<file path="config.mk">
export PLATFORM = ihp-sg13g2
export DESIGN_NAME = axil_m
export DESIGN_NICKNAME = d
export VERILOG_FILES = /design/src/rtl/axil_m.sv
export SDC_FILE = /design/constraint.sdc
export NUM_CORES = 1
export LEC_CHECK = 0
export BUFFER_PORTS_ARGS = -buffer_cell sg13g2_buf_2
export CAP_MARGIN = 20
export CORE_UTILIZATION = 33
export CTS_CLUSTER_SIZE = 7
export DETAILED_ROUTE_END_ITERATION = 12
export SYNTH_ARGS = -nofsm -noshare
export SYNTH_HDL_FRONTEND = slang
export SYNTH_SLANG_ARGS = --single-unit
</file>
<file path="constraint.sdc">
create_clock -name clk -period 1.6 [get_ports clk]
set_clock_uncertainty 0.1 [all_clocks]
set_input_delay 0.32 -clock clk [delete_from_list [all_inputs] [get_ports clk]]
set_output_delay 0.32 -clock clk [all_outputs]
set_load 0.01 [all_outputs]
</file>
<file path="src/rtl/axil_m.sv">
// axil_m: AXI4-Lite initiator, one outstanding single-beat read or write per local command.
// Latency: valids rise the cycle after cmd accept; best-case write reaches WRESP 2 cycles after accept.
// Backpressure: cmd_ready only in IDLE; AXI stalls are waited out indefinitely; response held until rsp_ready.
module axil_m #(
  parameter int AXI_ADDR_WIDTH = 4,
  parameter int ERR_CNT_WIDTH  = 8
) (
  input  logic                      clk,
  input  logic                      rst_n,
  // local command port
  input  logic                      i_cmd_valid,
  output logic                      o_cmd_ready,
  input  logic                      i_cmd_write,
  input  logic [AXI_ADDR_WIDTH-1:0] i_cmd_addr,
  input  logic [31:0]               i_cmd_wdata,
  input  logic [3:0]                i_cmd_wstrb,
  // local response port
  output logic                      o_rsp_valid,
  input  logic                      i_rsp_ready,
  output logic                      o_rsp_write,
  output logic [31:0]               o_rsp_rdata,
  output logic [1:0]                o_rsp_resp,
  // status
  output logic                      o_busy,
  output logic [ERR_CNT_WIDTH-1:0]  o_err_count,
  // write address channel
  output logic                      o_awvalid,
  input  logic                      i_awready,
  output logic [AXI_ADDR_WIDTH-1:0] o_awaddr,
  // write data channel
  output logic                      o_wvalid,
  input  logic                      i_wready,
  output logic [31:0]               o_wdata,
  output logic [3:0]                o_wstrb,
  // write response channel
  input  logic                      i_bvalid,
  output logic                      o_bready,
  input  logic [1:0]                i_bresp,
  // read address channel
  output logic                      o_arvalid,
  input  logic                      i_arready,
  output logic [AXI_ADDR_WIDTH-1:0] o_araddr,
  // read data channel
  input  logic                      i_rvalid,
  output logic                      o_rready,
  input  logic [31:0]               i_rdata,
  input  logic [1:0]                i_rresp
);

  localparam int AXI_DATA_WIDTH = 32;

  typedef enum logic [2:0] {
    S_IDLE    = 3'd0,
    S_WR      = 3'd1,
    S_WRESP   = 3'd2,
    S_RD_ADDR = 3'd3,
    S_RD_DATA = 3'd4,
    S_RSP     = 3'd5
  } state_t;

  state_t                      state_q,     state_d;
  logic [AXI_ADDR_WIDTH-1:0]   addr_q,      addr_d;
  logic [AXI_DATA_WIDTH-1:0]   wdata_q,     wdata_d;
  logic [3:0]                  wstrb_q,     wstrb_d;
  logic                        awvalid_q,   awvalid_d;
  logic                        wvalid_q,    wvalid_d;
  logic                        arvalid_q,   arvalid_d;
  logic                        bready_q,    bready_d;
  logic                        rready_q,    rready_d;
  logic                        cmd_ready_q, cmd_ready_d;
  logic                        busy_q,      busy_d;
  logic                        rsp_valid_q, rsp_valid_d;
  logic                        rsp_write_q, rsp_write_d;
  logic [AXI_DATA_WIDTH-1:0]   rsp_rdata_q, rsp_rdata_d;
  logic [1:0]                  rsp_resp_q,  rsp_resp_d;
  logic [ERR_CNT_WIDTH-1:0]    err_cnt_q,   err_cnt_d;

  // per-cycle helpers
  logic                        aw_done;
  logic                        w_done;
  logic                        capture;
  logic [1:0]                  cap_resp;

  // Transaction FSM: next state, latched command, captured response and the
  // registered handshake outputs (derived from the next state so they are flops).
  always_comb begin
    state_d     = state_q;
    addr_d      = addr_q;
    wdata_d     = wdata_q;
    wstrb_d     = wstrb_q;
    awvalid_d   = awvalid_q;
    wvalid_d    = wvalid_q;
    arvalid_d   = arvalid_q;
    rsp_write_d = rsp_write_q;
    rsp_rdata_d = rsp_rdata_q;
    rsp_resp_d  = rsp_resp_q;
    err_cnt_d   = err_cnt_q;
    aw_done     = 1'b0;
    w_done      = 1'b0;
    capture     = 1'b0;
    cap_resp    = 2'b00;

    case (state_q)
      S_IDLE: begin
        if (i_cmd_valid) begin
          addr_d  = i_cmd_addr;
          wdata_d = i_cmd_wdata;
          wstrb_d = i_cmd_wstrb;
          if (i_cmd_write) begin
            state_d   = S_WR;
            awvalid_d = 1'b1;
            wvalid_d  = 1'b1;
          end else begin
            state_d   = S_RD_ADDR;
            arvalid_d = 1'b1;
          end
        end
      end

      S_WR: begin
        // AW and W retire independently; a channel already done counts as done.
        aw_done = !awvalid_q || i_awready;
        w_done  = !wvalid_q  || i_wready;
        if (awvalid_q && i_awready) awvalid_d = 1'b0;
        if (wvalid_q  && i_wready)  wvalid_d  = 1'b0;
        if (aw_done && w_done)      state_d   = S_WRESP;
      end

      S_WRESP: begin
        if (i_bvalid) begin
          rsp_resp_d  = i_bresp;
          rsp_rdata_d = '0;
          rsp_write_d = 1'b1;
          capture     = 1'b1;
          cap_resp    = i_bresp;
          state_d     = S_RSP;
        end
      end

      S_RD_ADDR: begin
        if (i_arready) begin
          arvalid_d = 1'b0;
          state_d   = S_RD_DATA;
        end
      end

      S_RD_DATA: begin
        if (i_rvalid) begin
          rsp_resp_d  = i_rresp;
          rsp_rdata_d = i_rdata;
          rsp_write_d = 1'b0;
          capture     = 1'b1;
          cap_resp    = i_rresp;
          state_d     = S_RSP;
        end
      end

      S_RSP: begin
        if (i_rsp_ready) state_d = S_IDLE;
      end

      default: begin
        state_d   = S_IDLE;
        awvalid_d = 1'b0;
        wvalid_d  = 1'b0;
        arvalid_d = 1'b0;
      end
    endcase

    // Non-OKAY responses are counted once, at capture; the counter sticks at all-ones.
    if (capture && (cap_resp != 2'b00) && (err_cnt_q != '1)) begin
      err_cnt_d = err_cnt_q + ERR_CNT_WIDTH'(1);
    end

    bready_d    = (state_d == S_WRESP);
    rready_d    = (state_d == S_RD_DATA);
    rsp_valid_d = (state_d == S_RSP);
    cmd_ready_d = (state_d == S_IDLE);
    busy_d      = (state_d != S_IDLE);
  end

  // State and output registers; reset drops every valid immediately.
  always_ff @(posedge clk or negedge rst_n) begin
    if (!rst_n) begin
      state_q     <= S_IDLE;
      addr_q      <= '0;
      wdata_q     <= '0;
      wstrb_q     <= '0;
      awvalid_q   <= 1'b0;
      wvalid_q    <= 1'b0;
      arvalid_q   <= 1'b0;
      bready_q    <= 1'b0;
      rready_q    <= 1'b0;
      cmd_ready_q <= 1'b1;
      busy_q      <= 1'b0;
      rsp_valid_q <= 1'b0;
      rsp_write_q <= 1'b0;
      rsp_rdata_q <= '0;
      rsp_resp_q  <= '0;
      err_cnt_q   <= '0;
    end else begin
      state_q     <= state_d;
      addr_q      <= addr_d;
      wdata_q     <= wdata_d;
      wstrb_q     <= wstrb_d;
      awvalid_q   <= awvalid_d;
      wvalid_q    <= wvalid_d;
      arvalid_q   <= arvalid_d;
      bready_q    <= bready_d;
      rready_q    <= rready_d;
      cmd_ready_q <= cmd_ready_d;
      busy_q      <= busy_d;
      rsp_valid_q <= rsp_valid_d;
      rsp_write_q <= rsp_write_d;
      rsp_rdata_q <= rsp_rdata_d;
      rsp_resp_q  <= rsp_resp_d;
      err_cnt_q   <= err_cnt_d;
    end
  end

  // A single latched address serves both AW and AR; only one is ever valid.
  assign o_cmd_ready = cmd_ready_q;
  assign o_busy      = busy_q;
  assign o_err_count = err_cnt_q;
  assign o_awvalid   = awvalid_q;
  assign o_awaddr    = addr_q;
  assign o_wvalid    = wvalid_q;
  assign o_wdata     = wdata_q;
  assign o_wstrb     = wstrb_q;
  assign o_bready    = bready_q;
  assign o_arvalid   = arvalid_q;
  assign o_araddr    = addr_q;
  assign o_rready    = rready_q;
  assign o_rsp_valid = rsp_valid_q;
  assign o_rsp_write = rsp_write_q;
  assign o_rsp_rdata = rsp_rdata_q;
  assign o_rsp_resp  = rsp_resp_q;

`ifndef SYNTHESIS
  // Channel valids hold, with stable payload, until their handshake.
  a_aw_hold: assert property (@(posedge clk) disable iff (!rst_n)
    (o_awvalid && !i_awready) |=> (o_awvalid && $stable(o_awaddr)));
  a_w_hold: assert property (@(posedge clk) disable iff (!rst_n)
    (o_wvalid && !i_wready) |=> (o_wvalid && $stable(o_wdata) && $stable(o_wstrb)));
  a_ar_hold: assert property (@(posedge clk) disable iff (!rst_n)
    (o_arvalid && !i_arready) |=> (o_arvalid && $stable(o_araddr)));
  // Write and read activity never overlap.
  a_no_mix: assert property (@(posedge clk) disable iff (!rst_n)
    !((o_awvalid || o_wvalid || o_bready) && (o_arvalid || o_rready)));
`endif

endmodule
</file>
==> results.py, run 1 <==
metrics = {
    "critical_path": {
        "worst-path-stages": 6,
        "timing.reg2reg.setup_slack_ns": 0.25,
        "critPathTopFamily": "simple AND/OR/NAND/NOR gates",
        "critPathRequiredTime_ns": 1.66,
        "crit_slowest_cell": "dfrbpq_1",
        "cp_num_buf_inv": 2,
        "crit_end": "o_rsp_rdata[10]$_DFFE_PN0P_",
        "r2r-start": "state_q[1]$_DFF_PN0_",
        "path_cells": "nor2b_2 -> a22oi_1 -> or2_1 -> buf_8 -> buf_1 -> o21ai_1",
        "worstSetupStartpoint": "state_q[1]$_DFF_PN0_",
        "critPathLaunchType": "flip-flop",
        "endpoint_kind": "flip-flop",
        "path_class": "flip-flop to flip-flop",
        "cp_max_fo": 8,
        "cp.arrival_ns": 1.41,
        "r2r_cells": 6,
        "timing.rr.end": "o_rsp_rdata[10]$_DFFE_PN0P_",
        "critPathMaxStageDelay_ns": 0.26,
    },
    "drt": {
        "drc": 0,
        "drt_iter0_drc": 174,
        "dr_wl_metal4_um": 18,
        "post_drt_wl_per_cell_um": 28.4,
        "via_count": 3088,
        "metal3_length_um": 8040,
        "dr.pass1.iters": 4,
        "metal2_length_um": 8140,
        "postRouteAntennaNets": 0,
        "vias_per_cell": 5.41,
        "finalWirelength_um": 16200,
    },
    "place": {
        "dp_cells": 552,
        "gp_congestion": 0.556,
        "placed_area_mm2": 0.00911,
        "port_buffers": 180,
        "place_ws_ns": 0.195,
        "hpwl_um": 13300,
    },
    "clocking": {
        "clk_pin_slew_ns": 0.03,
        "clock_latency_ns": 0.30,
        "htreeDepth": 4,
        "cts_resized": 0,
        "cts_tree": "built",
        "numCtsBuffers": 17,
        "numClockSinks": 94,
        "cts_buffer_depth": 2,
        "cts_setup_buffers": 0,
        "clockRootBuffer": "buf_8",
        "ctsHoldBuffers": 0,
    },
    "global_routing": {
        "grt_pass1_wl_um": 24400,
        "grt_max_degree": 17,
        "gr-total-overflow": 0,
        "grt_pass1_vias": 3421,
        "antenna_found_initial": 0,
        "grt_use_total_pct": 6.44,
    },
    "timing": {
        "worst_slack_ns": 0.253,
        "setup_tns_ns": 0,
        "slew_violations": 0,
        "finalHoldViolations": 0,
        "grt_setup_unrepaired": "false",
        "fin_crit_ns": 1.35,
        "max_freq_ghz": 0.742,
        "finalSetupViolCount": 0,
        "min_period_over_period_pct": 84.2,
        "drv_fanout": 1,
        "tightest_slew_ns": 0.251,
        "max_slew_margin_pct": 90.0,
    },
    "die": {
        "taps": 0,
        "ios": 181,
        "die_h_um": 185,
        "start_util_pct": 33.6,
        "die_w_um": 185,
        "core-area_mm2": 0.0220,
        "rows": 39,
        "dieArea_mm2": 0.0341,
    },
    "outcome": {
        "violations": "max-fanout violations",
        "outcome": "finished, violations left",
    },
    "layout": {
        "diodes": 0,
        "final_cell_count_no_fill": 571,
        "nets": 657,
        "area_delta_synth_final_pct": 33.4,
        "layout-drive-gt1-share_pct": 38.4,
        "final_area_mm2": 0.00987,
        "fillers": 1289,
    },
    "logic_synthesis": {
        "synth_nets": 438,
        "netlist_instances": 352,
        "synth-xor-area-share_pct": 0,
        "muxShareOfSynthArea_pct": 12.3,
        "mappedNetlistArea_mm2": 0.00740,
        "synth_compound_area_share_pct": 7.52,
        "ys_types": 30,
        "yosys_warnings": 1,
        "ys.flop_type": "dfrbpq_1",
        "synth_comb_area_leader": "simple AND/OR/NAND/NOR gates",
        "synth_seq_area_share_pct": 62.2,
        "ys_ff_latch": 94,
        "synthSimpleGateAreaFrac_pct": 13.0,
        "avgSynthCellArea_um2": 21.0,
    },
    "power": {
        "vdd_drop_max_uv": 6360,
        "p_leak_nw": 832,
        "p_per_area_mw_per_mm2": 973,
    },
    "hold_path": {
        "min_path_type": "primary input to flip-flop",
    },
    "job": {
        "maxCapViolCount": 0,
    },
}
cells in the final DEF, fill, tap and decap left out:
cell,Yosys,layout
and3_1,1,1
nor2_1,9,9
a221oi_1,1,1
a21o_1,3,3
nand3b_1,1,1
buf_1,4,29
and2_1,2,2
buf_16,2,16
nor2b_2,2,2
mux2_1,50,50
buf_8,2,5
a21oi_1,10,10
a21oi_2,1,1
nor2b_1,6,6
or2_1,4,4
buf_4,4,1
nor3_1,3,3
nand3_1,6,6
a21o_2,1,1
and2_2,1,1
nand4_1,1,1
a22oi_1,2,2
buf_2,11,189
inv_1,8,10
nand2_1,79,79
dfrbpq_1,94,94
nor4_2,2,2
o21ai_1,40,40
nor2_2,1,1
nand2b_1,1,1
tightest hold or removal path, stage by stage:
cell and delay (ns):
buf_2 0.06, nand2_1 0.03, o21ai_1 0.04
power by group:
part	switching, mW	internal, mW
registers	0.380	4.57
logic	1.19	1.28
clock network	0.691	1.50
total	2.26	7.35
cell usage after synthesis, types with 3 or more instances:
library cell,instances,area [um2]
dfrbpq_1,94,4600
buf_2,11,99.8
inv_1,8,43.5
buf_1,4,29.0
nand3_1,6,54.4
buf_4,4,58.1
or2_1,4,36.3
a21oi_1,10,90.7
nor3_1,3,27.2
mux2_1,50,907
o21ai_1,40,363
nor2b_1,6,54.4
nand2_1,79,573
nor2_1,9,65.3
a21o_1,3,38.1
stage by stage:
stage	hold WS [ns]	util, %	power, mW
2_1_floorplan	0.187	-	6.34
3_3_place_gp	0.173	41.4	7.42
3_5_place_dp	0.177	41.4	7.48
4_1_cts	0.0826	44.9	9.71
5_1_grt	0.0774	44.9	10.1
6_report	0.0948	44.9	9.60
layout make-up:
cell class              instances  area, um2  area share, %
clock buffers                  17        749           7.59
clock inverters                 2       10.9          0.110
inverters                       8       43.5          0.441
multi-input cells             227       2430           24.6
flip-flops and latches         94       4600           46.6
repair buffers                223       2030           20.6
kinds of logic (layout without fill, tap and decap cells):
group | Yosys count | count (layout)
and+or+nand+nor | 119 | 119
DFF | 94 | 94
AOI/OAI and AO/OA | 58 | 58
muxes | 50 | 50
buffers and inverters | 31 | 250
worst min-delay path by stage:
stage                                      from                          end  slack, ns  cells after the start
floorplan            o_rsp_rdata[6]$_DFFE_PN0P_   o_rsp_rdata[6]$_DFFE_PN0P_       0.19                      2
global placement    o_rsp_rdata[13]$_DFFE_PN0P_  o_rsp_rdata[13]$_DFFE_PN0P_       0.17                      2
detailed placement  o_rsp_rdata[12]$_DFFE_PN0P_  o_rsp_rdata[12]$_DFFE_PN0P_       0.18                      2
CTS                                 i_rdata[17]  o_rsp_rdata[17]$_DFFE_PN0P_       0.08                      3
global route                         i_rdata[3]   o_rsp_rdata[3]$_DFFE_PN0P_       0.08                      3
finish                              i_rdata[25]  o_rsp_rdata[25]$_DFFE_PN0P_       0.09                      3
routing by layer:
layer | share of wire, % | GRT usage, %
Metal3 | 50 | 11.4
Metal5 | 0 | 0
Metal4 | 0.11 | 0
Metal2 | 50 | 14.7
state kept, by name (all words and copies together), names as in the netlist, 2 cells and up:
signal       flops
o_araddr         4
o_err_count      8
o_rsp_rdata     32
o_rsp_resp       2
o_wdata         32
o_wstrb          4
state_q          3
Note: power is estimated with default switching activity, not from simulation.
==> inputs of run 2 (changes only) <==
clock period = 1.33 ns   (was 1.6 ns; I/O delays follow)
==> results.py, run 2 (synthesis gave the netlist of run 1 again) <==
metrics = {
    "critical_path": {
        "worstSetupStartpoint": "state_q[0]$_DFF_PN0_",
        "critPathRequiredTime_ns": 1.41,
        "crit_end": "o_err_count[6]$_DFFE_PN0P_",
        "critPathLaunchType": "flip-flop",
        "timing.rr.end": "o_err_count[6]$_DFFE_PN0P_",
        "cp.arrival_ns": 1.30,
        "path_class": "flip-flop to flip-flop",
        "endpoint_kind": "flip-flop",
        "cp_max_fo": 8,
        "timing.reg2reg.setup_slack_ns": 0.11,
        "r2r-start": "state_q[0]$_DFF_PN0_",
        "r2r_cells": 5,
    },
    "clocking": {
        "cts_resized": 0,
        "numClockSinks": 94,
        "clockRootBuffer": "buf_8",
        "clk_pin_slew_ns": 0.03,
        "ctsHoldBuffers": 0,
        "cts_buffer_depth": 2,
        "clock_latency_ns": 0.30,
        "cts_tree": "built",
        "cts_setup_buffers": 0,
        "numCtsBuffers": 17,
        "htreeDepth": 4,
    },
    "place": {
        "hpwl_um": 13400,
        "gp_congestion": 0.560,
        "port_buffers": 180,
        "place_ws_ns": 0.00739,
        "dp_cells": 561,
        "placed_area_mm2": 0.00923,
    },
    "layout": {
        "fin_util_pct": 45.4,
        "final_common_cell": "buf_2",
        "final_area_mm2": 0.0100,
        "layout-drive-gt1-share_pct": 39.8,
        "diodes": 0,
        "final_cell_count_no_fill": 580,
        "area_delta_synth_final_pct": 35.0,
        "final_cell_mix": "192 x buf_2, 92 x dfrbpq_1, 79 x nand2_1",
        "fillers": 1281,
        "nets": 666,
    },
    "global_routing": {
        "antenna_found_initial": 0,
        "grt_pass1_vias": 3442,
        "grt_max_degree": 17,
        "grt_use_total_pct": 6.36,
        "grt_pass1_wl_um": 24100,
        "gr-total-overflow": 0,
    },
    "drt": {
        "vias_per_cell": 5.53,
        "metal3_length_um": 7970,
        "dr.pass1.iters": 4,
        "drc": 0,
        "via_count": 3205,
        "drt_iter0_drc": 176,
        "postRouteAntennaNets": 0,
        "metal2_length_um": 8180,
        "dr_wl_metal4_um": 72,
        "finalWirelength_um": 16200,
        "post_drt_wl_per_cell_um": 28.0,
    },
    "timing": {
        "drv_fanout": 1,
        "max_freq_ghz": 0.821,
        "worst_slack_ns": 0.112,
        "finalHoldViolations": 0,
        "fin_crit_ns": 1.22,
        "finalSetupViolCount": 0,
        "setup_tns_ns": 0,
        "slew_violations": 0,
        "tightest_slew_ns": 0.270,
        "max_slew_margin_pct": 89.2,
        "min_period_over_period_pct": 91.5,
        "grt_setup_unrepaired": "false",
    },
    "die": {
        "ios": 181,
        "dieArea_mm2": 0.0341,
        "die_w_um": 185,
        "core-area_mm2": 0.0220,
        "die_h_um": 185,
        "start_util_pct": 33.6,
        "taps": 0,
        "rows": 39,
    },
    "job": {
        "maxCapViolCount": 0,
    },
    "outcome": {
        "violations": "max-fanout violations",
        "outcome": "finished, violations left",
    },
    "power": {
        "p_per_area_mw_per_mm2": 1160,
        "p_leak_nw": 827,
        "vdd_drop_max_uv": 9570,
    },
    "hold_path": {
        "min_path_type": "primary input to flip-flop",
    },
}
[run 2: worst min-delay path by stage]
stage / from / end / cells past startpoint
6_report: i_rdata[12] / o_rsp_rdata[12]$_DFFE_PN0P_ / 3
2_1_floorplan: o_rsp_rdata[6]$_DFFE_PN0P_ / o_rsp_rdata[6]$_DFFE_PN0P_ / 2
3_3_place_gp: o_rsp_rdata[17]$_DFFE_PN0P_ / o_rsp_rdata[17]$_DFFE_PN0P_ / 2
5_1_grt: i_cmd_wdata[8] / o_wdata[8]$_DFFE_PN0P_ / 2
4_1_cts: i_rdata[29] / o_rsp_rdata[29]$_DFFE_PN0P_ / 3
3_5_place_dp: o_rsp_rdata[10]$_DFFE_PN0P_ / o_rsp_rdata[10]$_DFFE_PN0P_ / 2
[run 2: area by class of cell]
| class | instances | area (um2) | share of cell area, % |
|---|---|---|---|
| multi-input cells | 227 | 2430 | 24.3 |
| inverters | 8 | 43.5 | 0.436 |
| clock buffers | 17 | 749 | 7.50 |
| clock inverters | 2 | 10.9 | 0.109 |
| flip-flops and latches | 94 | 4610 | 46.1 |
| repair buffers | 232 | 2160 | 21.6 |
[run 2: routing by layer]
metal | vias to the layer above | share of wire, % | global-route usage (%)
Metal5 | - | 0 | 0
Metal3 | 29 | 49 | 11.1
Metal4 | 0 | 0.44 | 0
Metal2 | 1452 | 50 | 14.7
Metal1 | 1724 | - | -
[run 2: critical path: stages, from the launching register on]
cell      delay (ns)
dfrbpq_1        0.24
nor2b_1         0.14
and2_2          0.15
a21oi_2         0.09
nor4_2          0.20
mux2_1          0.20
[run 2: metrics by stage]
stage	hold WS (ns)	power (mW)
global placement	0.172	9.00
detailed placement	0.181	9.07
global route	0.00608	12.2
CTS	0.0281	11.7
finish	0.0392	11.6
floorplan	0.187	7.63
[run 2: where the power goes]
group          internal, mW  switching, mW  total [mW]
clock network          1.80          0.822        2.63
logic                  1.60           1.43        3.03
registers              5.50          0.453        5.95
total                  8.90           2.70        11.6
==> inputs of run 3 (changes only) <==
PLACE_DENSITY = 0.58   (was default)
==> results.py, run 3 (synthesis gave the netlist of run 1 again) <==
metrics = {
    "drt": {
        "vias_per_cell": 5.50,
        "post_drt_wl_per_cell_um": 28.0,
        "via_count": 3199,
        "postRouteAntennaNets": 0,
        "dr.pass1.iters": 4,
        "drt_iter0_drc": 58,
        "drc": 0,
        "finalWirelength_um": 16300,
    },
    "clocking": {
        "numClockSinks": 94,
        "cts_setup_buffers": 0,
        "clk_pin_slew_ns": 0.03,
        "numCtsBuffers": 17,
        "clockRootBuffer": "buf_8",
        "cts_resized": 0,
        "ctsHoldBuffers": 0,
        "cts_tree": "built",
        "clock_latency_ns": 0.30,
        "htreeDepth": 4,
        "cts_buffer_depth": 2,
    },
    "die": {
        "die_w_um": 185,
        "taps": 0,
        "start_util_pct": 33.6,
        "die_h_um": 185,
        "dieArea_mm2": 0.0341,
        "ios": 181,
        "core-area_mm2": 0.0220,
        "rows": 39,
    },
    "critical_path": {
        "cp.arrival_ns": 1.30,
        "critPathRequiredTime_ns": 1.41,
        "endpoint_kind": "flip-flop",
        "critPathLaunchType": "flip-flop",
        "cp_max_fo": 8,
        "path_class": "flip-flop to flip-flop",
    },
    "layout": {
        "final_cell_mix": "195 x buf_2, 92 x dfrbpq_1, 79 x nand2_1",
        "nets": 668,
        "layout-drive-gt1-share_pct": 39.9,
        "area_delta_synth_final_pct": 35.0,
        "diodes": 0,
        "final_area_mm2": 0.00999,
        "final_common_cell": "buf_2",
    },
    "global_routing": {
        "antenna_found_initial": 0,
        "grt_use_total_pct": 6.38,
        "grt_pass1_wl_um": 24200,
        "grt_pass1_vias": 3572,
        "grt_max_degree": 17,
        "gr-total-overflow": 0,
    },
    "place": {
        "hpwl_um": 13400,
        "port_buffers": 180,
        "placed_area_mm2": 0.00922,
        "gp_congestion": 0.586,
    },
    "timing": {
        "drv_fanout": 1,
        "tightest_slew_ns": 0.238,
        "max_freq_ghz": 0.822,
        "fin_crit_ns": 1.22,
        "finalSetupViolCount": 0,
        "max_slew_margin_pct": 90.5,
        "setup_tns_ns": 0,
        "min_period_over_period_pct": 91.5,
        "finalHoldViolations": 0,
        "grt_setup_unrepaired": "false",
        "slew_violations": 0,
    },
    "power": {
        "vdd_drop_max_uv": 12400,
        "p_leak_nw": 821,
        "p_per_area_mw_per_mm2": 1170,
        "power.total_mw": 11.7,
    },
    "outcome": {
        "outcome": "finished, violations left",
        "violations": "max-fanout violations",
    },
    "hold_path": {
        "min_path_type": "primary input to flip-flop",
    },
    "job": {
        "maxCapViolCount": 0,
    },
}
run 3: worst paths after layout:
path | startpoint | endpoint | slack (ns) | cells after the start
max | state_q[0]$_DFF_PN0_ | o_err_count[6]$_DFFE_PN0P_ | 0.11 | 5
min | i_rdata[20] | o_rsp_rdata[20]$_DFFE_PN0P_ | 0.04 | 3
max reg2reg | state_q[0]$_DFF_PN0_ | o_err_count[6]$_DFFE_PN0P_ | 0.11 | 5
min reg2reg | o_rsp_rdata[15]$_DFFE_PN0P_ | o_rsp_rdata[15]$_DFFE_PN0P_ | 0.18 | 2
max in group asynchronous | rst_n | o_wdata[28]$_DFFE_PN0P_ | 0.63 | 3
min in group asynchronous | rst_n | o_araddr[3]$_DFFE_PN0P_ | 0.23 | 2
run 3: cell type report:
| cell class | instances | area, um2 |
|---|---|---|
| fill | 1310 | 12000 |
| sequential | 94 | 4610 |
| multi-input combinational | 227 | 2430 |
| timing repair buffer | 234 | 2150 |
| clock buffer | 17 | 749 |
| inverter | 8 | 43.5 |
| clock inverter | 2 | 10.9 |
run 3: metrics by stage:
step	worst slack [ns]	hold WS, ns	utilization (%)	std cells
final	0.114	0.0400	45.4	582
after floorplan	0.161	0.187	-	352
after detailed placement	0.0233	0.175	41.9	563
after global placement	0.0668	0.173	41.9	563
after global routing	0.0184	0.0160	45.4	582
after CTS	0.0605	0.0248	45.4	582
run 3: power by group:
part / internal [mW] / total [mW] / switching [mW]
clock network: 1.80 / 2.65 / 0.843
registers: 5.50 / 5.96 / 0.463
logic: 1.62 / 3.05 / 1.43
total: 8.92 / 11.7 / 2.74
run 3: per-layer routing:
| metal | GRT usage, % | routed length [um] |
|---|---|---|
| Metal5 | 0 | 0 |
| Metal2 | 13.8 | 7770 |
| Metal4 | 0 | 84 |
| Metal3 | 11.8 | 8420 |
run 3: worst max-delay path: stages, from the launching register on:
cell and delay (ns):
dfrbpq_1 0.25, buf_2 0.13, nor4_2 0.16, a21oi_2 0.09
nor4_2 0.18, mux2_1 0.19
